==> config.mk <==
export PLATFORM = ihp-sg13g2
export DESIGN_NAME = wdata_chan_slv
export DESIGN_NICKNAME = d
export VERILOG_FILES = /design/src/rtl/wdata_chan_slv.sv
export SDC_FILE = /design/constraint.sdc
export NUM_CORES = 1
export LEC_CHECK = 0
export ABC_AREA = 1
export BUFFER_PORTS_ARGS = -buffer_cell sg13g2_buf_2
export CORE_AREA = 20 20 194 197
export DETAILED_ROUTE_END_ITERATION = 8
export DIE_AREA = 0 0 214 217
export PLACE_DENSITY = 0.78
export SLEW_MARGIN = 30
export SYNTH_ARGS = -nofsm -noshare
export SYNTH_HDL_FRONTEND = slang
export SYNTH_SLANG_ARGS = --single-unit
==> constraint.sdc <==
create_clock -name clk -period 2.8 [get_ports clk]
set_clock_uncertainty 0.15 [all_clocks]
set_input_delay 0.84 -clock clk [delete_from_list [all_inputs] [get_ports clk]]
set_output_delay 0.84 -clock clk [all_outputs]
set_load 0.01 [all_outputs]
==> src/rtl/wdata_chan_slv.sv <==
// ============================================================================
// wdata_chan_slv
// ----------------------------------------------------------------------------
// Slave-side write data channel receiver. It accepts a write command
// (ID and byte address), takes a fixed 4-beat, 32-bit write burst over the
// wvalid/wready/wlast handshake, and packs the beats into one 128-bit line.
// It then holds a single line write toward memory until mem_ready, and
// reports completion (ID and wlast protocol error) with a one-cycle wfin
// pulse.
//
// Ports
//   clk, rst_n                 clock and asynchronous active-low reset
//   start_rq/_id/_addr         write command from the address channel,
//                              held until start_ack
//   start_ack                  command accepted this cycle (combinational)
//   wvalid/wready/wdata/wlast  bus write data channel
//   mem_we/mem_ready           line write strobe and memory accept
//   mem_addr/mem_wdata         line-aligned address and assembled line
//   wfin/wfin_id/wfin_err      completion pulse, burst ID, wlast error
// ============================================================================
module wdata_chan_slv (
    input  logic         clk,
    input  logic         rst_n,
    input  logic         start_rq,
    input  logic [3:0]   start_id,
    input  logic [31:0]  start_addr,
    output logic         start_ack,
    input  logic         wvalid,
    output logic         wready,
    input  logic [31:0]  wdata,
    input  logic         wlast,
    output logic         mem_we,
    input  logic         mem_ready,
    output logic [31:0]  mem_addr,
    output logic [127:0] mem_wdata,
    output logic         wfin,
    output logic [3:0]   wfin_id,
    output logic         wfin_err
);

    typedef enum logic [1:0] {
        ST_IDLE  = 2'd0,
        ST_RECV  = 2'd1,
        ST_WRITE = 2'd2,
        ST_DEFO  = 2'd3   // sticky trap: every strobe stays inactive
    } state_e;

    state_e         state_q, state_d;
    logic [3:0]     id_q,    id_d;
    logic [27:0]    line_q,  line_d;   // line address bits [31:4]
    logic [1:0]     cnt_q,   cnt_d;    // beat index within the burst
    logic           err_q,   err_d;
    logic [127:0]   buf_q,   buf_d;

    always_comb begin
        // NOTE: every signal written here gets a default first, so no path
        // leaves it unassigned and no latch is inferred.
        state_d   = state_q;
        id_d      = id_q;
        line_d    = line_q;
        cnt_d     = cnt_q;
        err_d     = err_q;
        buf_d     = buf_q;
        start_ack = 1'b0;
        wready    = 1'b0;
        mem_we    = 1'b0;
        wfin      = 1'b0;

        unique case (state_q)
            ST_IDLE: begin
                start_ack = start_rq;
                if (start_rq) begin
                    state_d = ST_RECV;
                end
            end

            ST_RECV: begin
                // wready depends on state only, never on wvalid.
                wready = 1'b1;
                if (wvalid) begin
                    buf_d[{cnt_q, 5'b0} +: 32] = wdata;
                    cnt_d = cnt_q + 2'd1;
                    // wlast must be set on the last beat and only there.
                    // An early wlast is flagged but does not end the burst.
                    if (wlast != (cnt_q == 2'd3)) begin
                        err_d = 1'b1;
                    end
                    if (cnt_q == 2'd3) begin
                        state_d = ST_WRITE;
                    end
                end
            end

            ST_WRITE: begin
                mem_we = 1'b1;
                wfin   = mem_ready;
                // A waiting command is taken only in the completion cycle,
                // which gives back-to-back bursts without a dead cycle.
                if (mem_ready) begin
                    start_ack = start_rq;
                    state_d   = start_rq ? ST_RECV : ST_IDLE;
                end
            end

            default: begin
                state_d = ST_DEFO;
            end
        endcase

        if (start_ack) begin
            id_d   = start_id;
            line_d = start_addr[31:4];
            cnt_d  = 2'd0;
            err_d  = 1'b0;
        end
    end

    // NOTE: the line buffer is reset along with the control state, so an
    // aborted burst leaves no stale data visible on mem_wdata.
    always_ff @(posedge clk or negedge rst_n) begin
        if (!rst_n) begin
            state_q <= ST_IDLE;
            id_q    <= '0;
            line_q  <= '0;
            cnt_q   <= '0;
            err_q   <= 1'b0;
            buf_q   <= '0;
        end else begin
            // NOTE: non-blocking assignments, so every register samples the
            // values from before this edge regardless of statement order.
            state_q <= state_d;
            id_q    <= id_d;
            line_q  <= line_d;
            cnt_q   <= cnt_d;
            err_q   <= err_d;
            buf_q   <= buf_d;
        end
    end

    assign mem_addr  = {line_q, 4'b0000};
    assign mem_wdata = buf_q;
    assign wfin_id   = id_q;
    assign wfin_err  = err_q;

endmodule

After elaboration in Yosys (flattened, before gate mapping)
Cells that the tools add are included.
{ "totals": {"regBits": 165, "input_bits": 74, "out_inout_bits": 169, "word_cells": 45} }
{ "classes": {"n_addsub": 2, "n_eq_ne": 8, "n_shift": 2, "muxes": 19, "n_reduce_logical": 8} }
{ "op_table": {"columns": ["op", "count"], "rows": [
  ["$bwmux W128", 1],
  ["$shift A32 B9 Y128 const A", 1],
  ["$shiftx A32 B9 Y128", 1],
  ["$mux W2", 7],
  ["$mux W1", 9],
  ["$neg A7 Y9", 1],
  ["$ne A2 B2 Y1 const B", 4],
  ["$pmux W2 S3", 1],
  ["$reduce_bool A2 Y1", 3],
  ["$eq A2 B2 Y1 const B", 2],
  ["$reduce_and A2 Y1", 2],
  ["$reduce_and A4 Y1", 1],
  ["$reduce_and A3 Y1", 1],
  ["$add A2 B1 Y2 const B", 1],
  ["$eq A2 B1 Y1 const B", 1],
  ["$logic_not A2 Y1", 1],
  ["$pmux W1 S2", 1],
  ["$ne A1 B1 Y1", 1]
]} }

Logic depth before layout (Yosys ltp)
Gate-level depths: netlist of run 1.
{ "logic_depth": {"word_depth": 6, "depth_mapped": 8, "depth_no_buf": 6} }

Least setup slack after synthesis of run 1
OpenSTA, ideal clock, no wires.
{ "synth_path": {"path_type": "input-to-output", "start": "input mem_ready", "end": "output start_ack", "arrival_ps": 1178, "t_required_ps": 1810, "path_slack_ps": 632, "path_stages": 5, "path_buffers": 1, "cell_sequence": "inv_1 -> a21oi_1 -> nand2_1 -> buf_4 -> inv_1"} }
{ "synth_between": {"elab_chain_len": 2} }
{ "synth_rtl": {"columns": ["element", "line_no", "source"], "rows": [
  ["start: declaration", "33", "input logic mem_ready,"],
  ["$mux W1", "99", "if (mem_ready) begin"],
  ["$pmux W1 S2", "69", "unique case (state_q)"],
  ["end: declaration", "27", "output logic start_ack,"]
]} }
No other way between the ends.

Worst setup path in the final report of run 1
Ends and elaborated chain as after synthesis.

==> results of run 1 <==
kinds of logic after synthesis:
group | after synthesis | share of synthesized area, %
DFF | 165 | 63.5
other | 1 | 0.0570
buffers and inverters | 114 | 9.50
and+or+nand+nor | 189 | 12.7
AOI/OAI and AO/OA | 165 | 14.2
metal layers:
| layer | routed length (um) | up-vias |
|---|---|---|
| Metal1 | - | 2818 |
| Metal3 | 12700 | 62 |
| Metal4 | 291 | 4 |
| Metal2 | 14500 | 2431 |
| Metal5 | 15 | - |
worst paths after layout:
check	depth (start not counted)	slack, ps	from	end
worst max-delay path	6	540	mem_ready	start_ack
worst max register to register	9	1190	state_q[0]$_DFFE_PN0P_	line_q[17]$_DFFE_PN0P_
worst min register to register	2	140	line_q[21]$_DFFE_PN0P_	line_q[21]$_DFFE_PN0P_
min in group asynchronous	1	590	rst_n	mem_wdata[18]$_DFFE_PN0P_
max in group asynchronous	4	1210	rst_n	mem_wdata[9]$_DFFE_PN0P_
worst min-delay path	2	140	line_q[21]$_DFFE_PN0P_	line_q[21]$_DFFE_PN0P_
layout by cell type, fill, tap and decap left out:
cell,n
a21oi_1,9
a21oi_2,58
and3_1,1
buf_1,73
buf_16,16
buf_2,242
buf_8,33
dfrbpq_1,165
inv_1,77
inv_2,1
inv_4,1
nand2_1,105
nand2_2,3
nand2b_1,1
nand3_1,5
nor2_1,12
nor2_2,58
nor2b_2,2
nor3_1,2
o21ai_1,98
tielo,4
power by group through the flow:
stage / sequential [mW] / clock [mW] / combinational, mW
after floorplan: 5.28 / 0 / 1.05
after global placement: 5.11 / 0 / 2.28
after detailed placement: 5.13 / 0 / 2.35
after CTS: 5.12 / 2.51 / 2.36
after global routing: 5.20 / 2.61 / 2.56
final: 5.11 / 2.48 / 2.31
flip-flops by register name, summed over array words and instances, names as in the netlist:
signal	flops
wfin_err	1
cnt_q	2
mem_wdata	128
line_q	28
state_q	2
wfin_id	4
cell type report:
type | instances | area, sq um | share of cell area (%)
Sequential cell | 165 | 8080 | 49.8
Multi-Input combinational cell | 354 | 3440 | 21.2
Timing Repair Buffer | 315 | 2730 | 16.8
Clock buffer | 49 | 1500 | 9.28
Inverter | 74 | 410 | 2.53
Tie cell | 4 | 29.0 | 0.179
Clock inverter | 5 | 27.2 | 0.168
critical path: cells and delay by family:
kind	cells	cell delay (ps)
buf+inv	4	290
compound gates	1	70
simple gates	1	70
through the flow:
stage | cells | hold WS (ps) | setup slack [ps] | area [sq um]
floorplan | 637 | 142 | 632 | 12800
global placement | 912 | 126 | 524 | 14700
detailed placement | 912 | 130 | 498 | 14700
CTS | 966 | 139 | 548 | 16200
global route | 966 | 151 | 475 | 16200
finish | 966 | 137 | 543 | 16200
==> flow_summary.json, run 1 <==
{
  "netlist_instances": 634,
  "critical_path_peak_fanout": 3,
  "cts.repair_timing.setup_buffer_count": 0,
  "synth.yosys.warnings": 1,
  "synth-main-ff-cell": "dfrbpq_1",
  "h_tree_level_count": 5,
  "flow.area_growth_from_synthesis_pct": 27.3,
  "wire_length_of_the_first_global_routing_pass_um": 41500,
  "cts_repair_resize_count": 0,
  "intPower_mw": 7.44,
  "die-area_sq_mm": 0.0464,
  "critical_path.startpoint_type": "primary input",
  "timing.critical_path.required_ps": 1810,
  "synthesis.area_sq_mm": 0.0127,
  "path_cells": "buf_2, inv_1, a21oi_1, nand2_1, inv_1, buf_2",
  "ant_nets": 0,
  "slew-limit-headroom_pct": 89.6,
  "die-height_um": 217,
  "nNetsFinal": 1037,
  "yosys_register_bits": 165,
  "synth.area.top_cells": "dfrbpq_1 63%, o21ai_1 7.0%, a21oi_2 6.6%",
  "layout_min_cycle_time_ps": 2260,
  "ys_types": 22,
  "globalplace.congestion": 0.586,
  "n_antenna_cell": 0,
  "layout.filler_cells": 1625,
  "run_status": "finished, violations left",
  "grt_use_metal3_pct": 13.0,
  "power_density_mw_per_mm2": 611,
  "clk_latency_ps": 370,
  "rows": 46,
  "n_tap_cell": 0,
  "number_of_antenna_violations_at_the_first_check_in_global_routing": 0,
  "critical_path.endpoint_type": "output pin",
  "detailedPlacementHpwl_um": 21300,
  "layout-drive-gt1-share_pct": 42.9,
  "first_iteration_detailed_routing_drc_count": 160,
  "worstSetupPathType": "primary input to output pin",
  "worstMarginPinSlew_ps": 262,
  "seq_power_share_pct": 51.6,
  "p_switching_mw": 2.46,
  "max_freq_mhz": 443,
  "grt-busiest-layer": "Metal2",
  "cts_max_path_buffers": 3,
  "power.share.clock_pct": 25.0,
  "groute.layer.metal2.usage_pct": 19.2,
  "start_util_pct": 42.2,
  "combinationalPowerShare_pct": 23.4,
  "drt_wl_total_um": 27500,
  "setup-tns-final_ps": 0,
  "critical_path_arrival_ps": 1270,
  "top_level_ports": 243,
  "failing_checks": "fanout limit",
  "synth_top_area_share_pct": 63.5,
  "port_buffers": 234,
  "finalCritPeriodShare_pct": 80.6,
  "grt_pass1_vias": 5662,
  "firstDrtPassIters": 4,
  "finalMaxSlewViolations": 0,
  "vdd.ir_drop.worst_v": 0.00639,
  "post_drt_via_cell_ratio": 5.50,
  "syn-mean-instance-area_sq_um": 20.1,
  "finalHoldViolCount": 0,
  "grt_overflow": 0,
  "dieWidth_um": 214,
  "max_cap_violations": 0,
  "core_sq_mm": 0.0302,
  "post-route-util_pct": 53.7,
  "grt.total_usage_pct": 7.90,
  "number_of_max_fanout_violations_in_the_final_report": 1,
  "worst_setup_hold_path_clk_slew_ps": 30,
  "detail_route.drc_violations": 0,
  "fraction_of_the_yosys_area_taken_by_sequential_cells_pct": 63.5,
  "grt_max_degree": 17,
  "drt-wirelength-per-cell_um": 28.5,
  "netlist_top_cells_count": "165 x dfrbpq_1, 105 x nand2_1, 98 x o21ai_1, 72 x inv_1",
  "cts_num_sinks": 165,
  "totalPowerFinal_mw": 9.90,
  "cts.root.buffer_cell": "buf_8",
  "rsz_0062_raised_after_global_routing": "no",
  "net_switching_fraction_of_the_power_pct": 24.9,
  "gr-usage-metal4_pct": 0,
  "tritoncts_clock_tree": "done",
  "synth_area_leader_cell": "dfrbpq_1",
  "post_cts_hold_buffer_count": 0,
  "critPathMaxStageDelay_ps": 110,
  "cts_buffers": 49,
  "vias": 5315,
  "hold_path_class": "flop to flop",
  "final-setup-viol-count": 0,
  "synth.most_common_cell": "dfrbpq_1",
  "timing.critical_path.slowest_stage_cell": "buf_2",
  "leakagePower_nw": 1010
}
(Power assumes the default switching activity.)
==> run 2, diff against run 1 <==
Settings changed: ABC_AREA 1 to 0, CORE_AREA 20 20 194 197 to 20 20 186 189, DIE_AREA 0 0 214 217 to 0 0 206 209, PLACE_DENSITY 0.78 to 0.79.
Clock period 2.8 ns to 2.2 ns, I/O delays scaled along.
==> flow_summary.json, run 2 <==
{
  "run_status": "finished, violations left",
  "failing_checks": "fanout limit",
  "finalHoldViolCount": 0,
  "placement.setup.worst_slack_ps": 142,
  "setup-tns-final_ps": 0,
  "rsz_0062_raised_after_global_routing": "no",
  "synth_area_leader_cell": "dfrbpq_1",
  "critical_path_arrival_ps": 1100,
  "largest_register_ff_count": 128,
  "detail_route.drc_violations": 0,
  "firstDrtPassIters": 4,
  "crit_family": "buffers and inverters",
  "cts.repair_timing.setup_buffer_count": 0,
  "synth-main-ff-cell": "dfrbpq_1",
  "cts_buffers": 49,
  "synth.most_common_cell": "dfrbpq_1",
  "number_of_antenna_violations_at_the_first_check_in_global_routing": 0,
  "core_sq_mm": 0.0275,
  "n_antenna_cell": 0,
  "clk_latency_ps": 370,
  "netlist_instances": 377,
  "tritoncts_clock_tree": "done",
  "timing.reg2reg.setup_slack_ps": 660,
  "n_tap_cell": 0,
  "ys_types": 24,
  "layout.filler_cells": 1348,
  "fraction_of_the_yosys_area_taken_by_sequential_cells_pct": 69.7,
  "critical_path_peak_fanout": 3,
  "layout-drive-gt1-share_pct": 43.4,
  "register_area_sq_mm": 0.00808,
  "synth.yosys.warnings": 1,
  "finalMaxSlewViolations": 0,
  "port_buffers": 234,
  "synth.area.top_cells": "dfrbpq_1 70%, mux2_1 25%, buf_8 1.2%",
  "post_cts_hold_buffer_count": 0,
  "grt-busiest-layer": "Metal2",
  "die-area_sq_mm": 0.0431,
  "grt_max_degree": 17,
  "start_util_pct": 42.1,
  "yosys_register_bits": 165,
  "slew-limit-headroom_pct": 88.3,
  "grt_use_metal3_pct": 13.0,
  "layout_min_cycle_time_ps": 1910,
  "cts_num_sinks": 165,
  "top_level_ports": 243,
  "critPathMaxStageDelay_ps": 110,
  "cts_max_path_buffers": 3,
  "final-setup-viol-count": 0,
  "groute.layer.metal2.usage_pct": 19.6,
  "worstMarginPinSlew_ps": 293,
  "cts.root.buffer_cell": "buf_8",
  "timing.critical_path.slowest_stage_cell": "buf_2",
  "netlist_top_cells_count": "165 x dfrbpq_1, 158 x mux2_1, 7 x buf_4, 6 x buf_1, 6 x buf_8",
  "globalplace.congestion": 0.592,
  "power_density_mw_per_mm2": 755,
  "rows": 44,
  "h_tree_level_count": 5,
  "grt_pass1_vias": 4620,
  "nNetsFinal": 774,
  "hold_path_class": "flop to flop",
  "synthesis.area_sq_mm": 0.0116,
  "max_cap_violations": 0,
  "detailedPlacementHpwl_um": 20200,
  "cts_repair_resize_count": 0,
  "vdd.ir_drop.worst_v": 0.00538,
  "max_freq_mhz": 523,
  "flow.area_growth_from_synthesis_pct": 33.2,
  "syn-mean-instance-area_sq_um": 30.7,
  "synth_top_area_share_pct": 69.7,
  "vias": 4040,
  "grt_overflow": 0,
  "first_iteration_detailed_routing_drc_count": 147,
  "die-height_um": 209,
  "critical_path.startpoint_type": "primary input",
  "dieWidth_um": 206,
  "final_critical_path_setup_slack_ps": 286,
  "ant_nets": 0,
  "gr-usage-metal4_pct": 0,
  "timing.critical_path.required_ps": 1390,
  "worst_setup_hold_path_clk_slew_ps": 30,
  "leakagePower_nw": 901,
  "critical_path.endpoint_type": "output pin",
  "worstSetupPathType": "primary input to output pin",
  "post_drt_via_cell_ratio": 5.75,
  "most_common_cell_after_layout_fill_and_taps_aside": "buf_2",
  "multi_input_area_sq_mm": 0.00316,
  "critical_path.n_buffers_inverters": 3,
  "path_cells": "buf_2, nand2b_1, nand2b_1, inv_1, buf_2",
  "drt_wl_total_um": 25700,
  "grt.total_usage_pct": 7.98,
  "finalCritPeriodShare_pct": 87.0,
  "drt-wirelength-per-cell_um": 36.5,
  "dp.cells": 649,
  "number_of_max_fanout_violations_in_the_final_report": 1,
  "wire_length_of_the_first_global_routing_pass_um": 37500,
  "layout.cells.non_filler": 703,
  "most-common-layout-cells": "245 x buf_2, 165 x dfrbpq_1, 158 x mux2_1"
}
==> run 2: worst min-delay path, stage by stage, from the launching register on <==
cell and delay, ps:
dfrbpq_1 180, o21ai_1 50, o21ai_1 40
==> run 2: kinds of logic after synthesis <==
family,Yosys count,share of synthesized area [%]
other,1,0.0626
buffers and inverters,26,2.93
DFF,165,69.7
muxes,160,25.1
AOI/OAI and AO/OA,6,0.470
xor gates and xnor gates,2,0.250
and+or+nand+nor,17,1.47
==> run 2: metal layers <==
layer   share of wire (%)  routed length, um
Metal2                 54              13700
Metal4               0.99                255
Metal3                 45              11700
Metal5                  0                  0
==> run 2: final cells by class <==
class,instances,area share [%]
timing repair buffer,292,16.9
inverter,3,0.106
clock buffer,49,9.74
tie,4,0.188
clock inverter,5,0.176
multi-input combinational,185,20.5
sequential,165,52.4
==> run 2: path summary, 6_finish.rpt <==
check                                        from  cells after the start                        to
max                                     mem_ready                      5                 start_ack
min                          wfin_err$_DFFE_PN0P_                      2      wfin_err$_DFFE_PN0P_
max reg2reg                state_q[1]$_DFFE_PN0P_                      6     line_q[3]$_DFFE_PN0P_
min reg2reg                  wfin_err$_DFFE_PN0P_                      2      wfin_err$_DFFE_PN0P_
max in group asynchronous                   rst_n                      3  mem_wdata[5]$_DFFE_PN0P_
min in group asynchronous                   rst_n                      1    wfin_id[3]$_DFFE_PN0P_
==> run 2: where the power goes <==
group | switching, mW | total [mW] | internal, mW
registers | 0.463 | 6.34 | 5.87
logic | 0.949 | 2.18 | 1.24
clock network | 0.971 | 3.13 | 2.16
total | 2.38 | 11.7 | 9.27
==> run 2: through the flow <==
| stage | cell area, sq um | power (mW) | hold slack, ps | utilization, % |
|---|---|---|---|---|
| after floorplan | 11600 | 7.17 | 146 | - |
| after detailed placement | 13900 | 8.58 | 142 | 50.5 |
| after global placement | 13900 | 8.49 | 149 | 50.5 |
| after global routing | 15400 | 12.1 | 171 | 56.0 |
| after CTS | 15400 | 11.8 | 150 | 56.0 |
| final | 15400 | 11.7 | 152 | 56.0 |
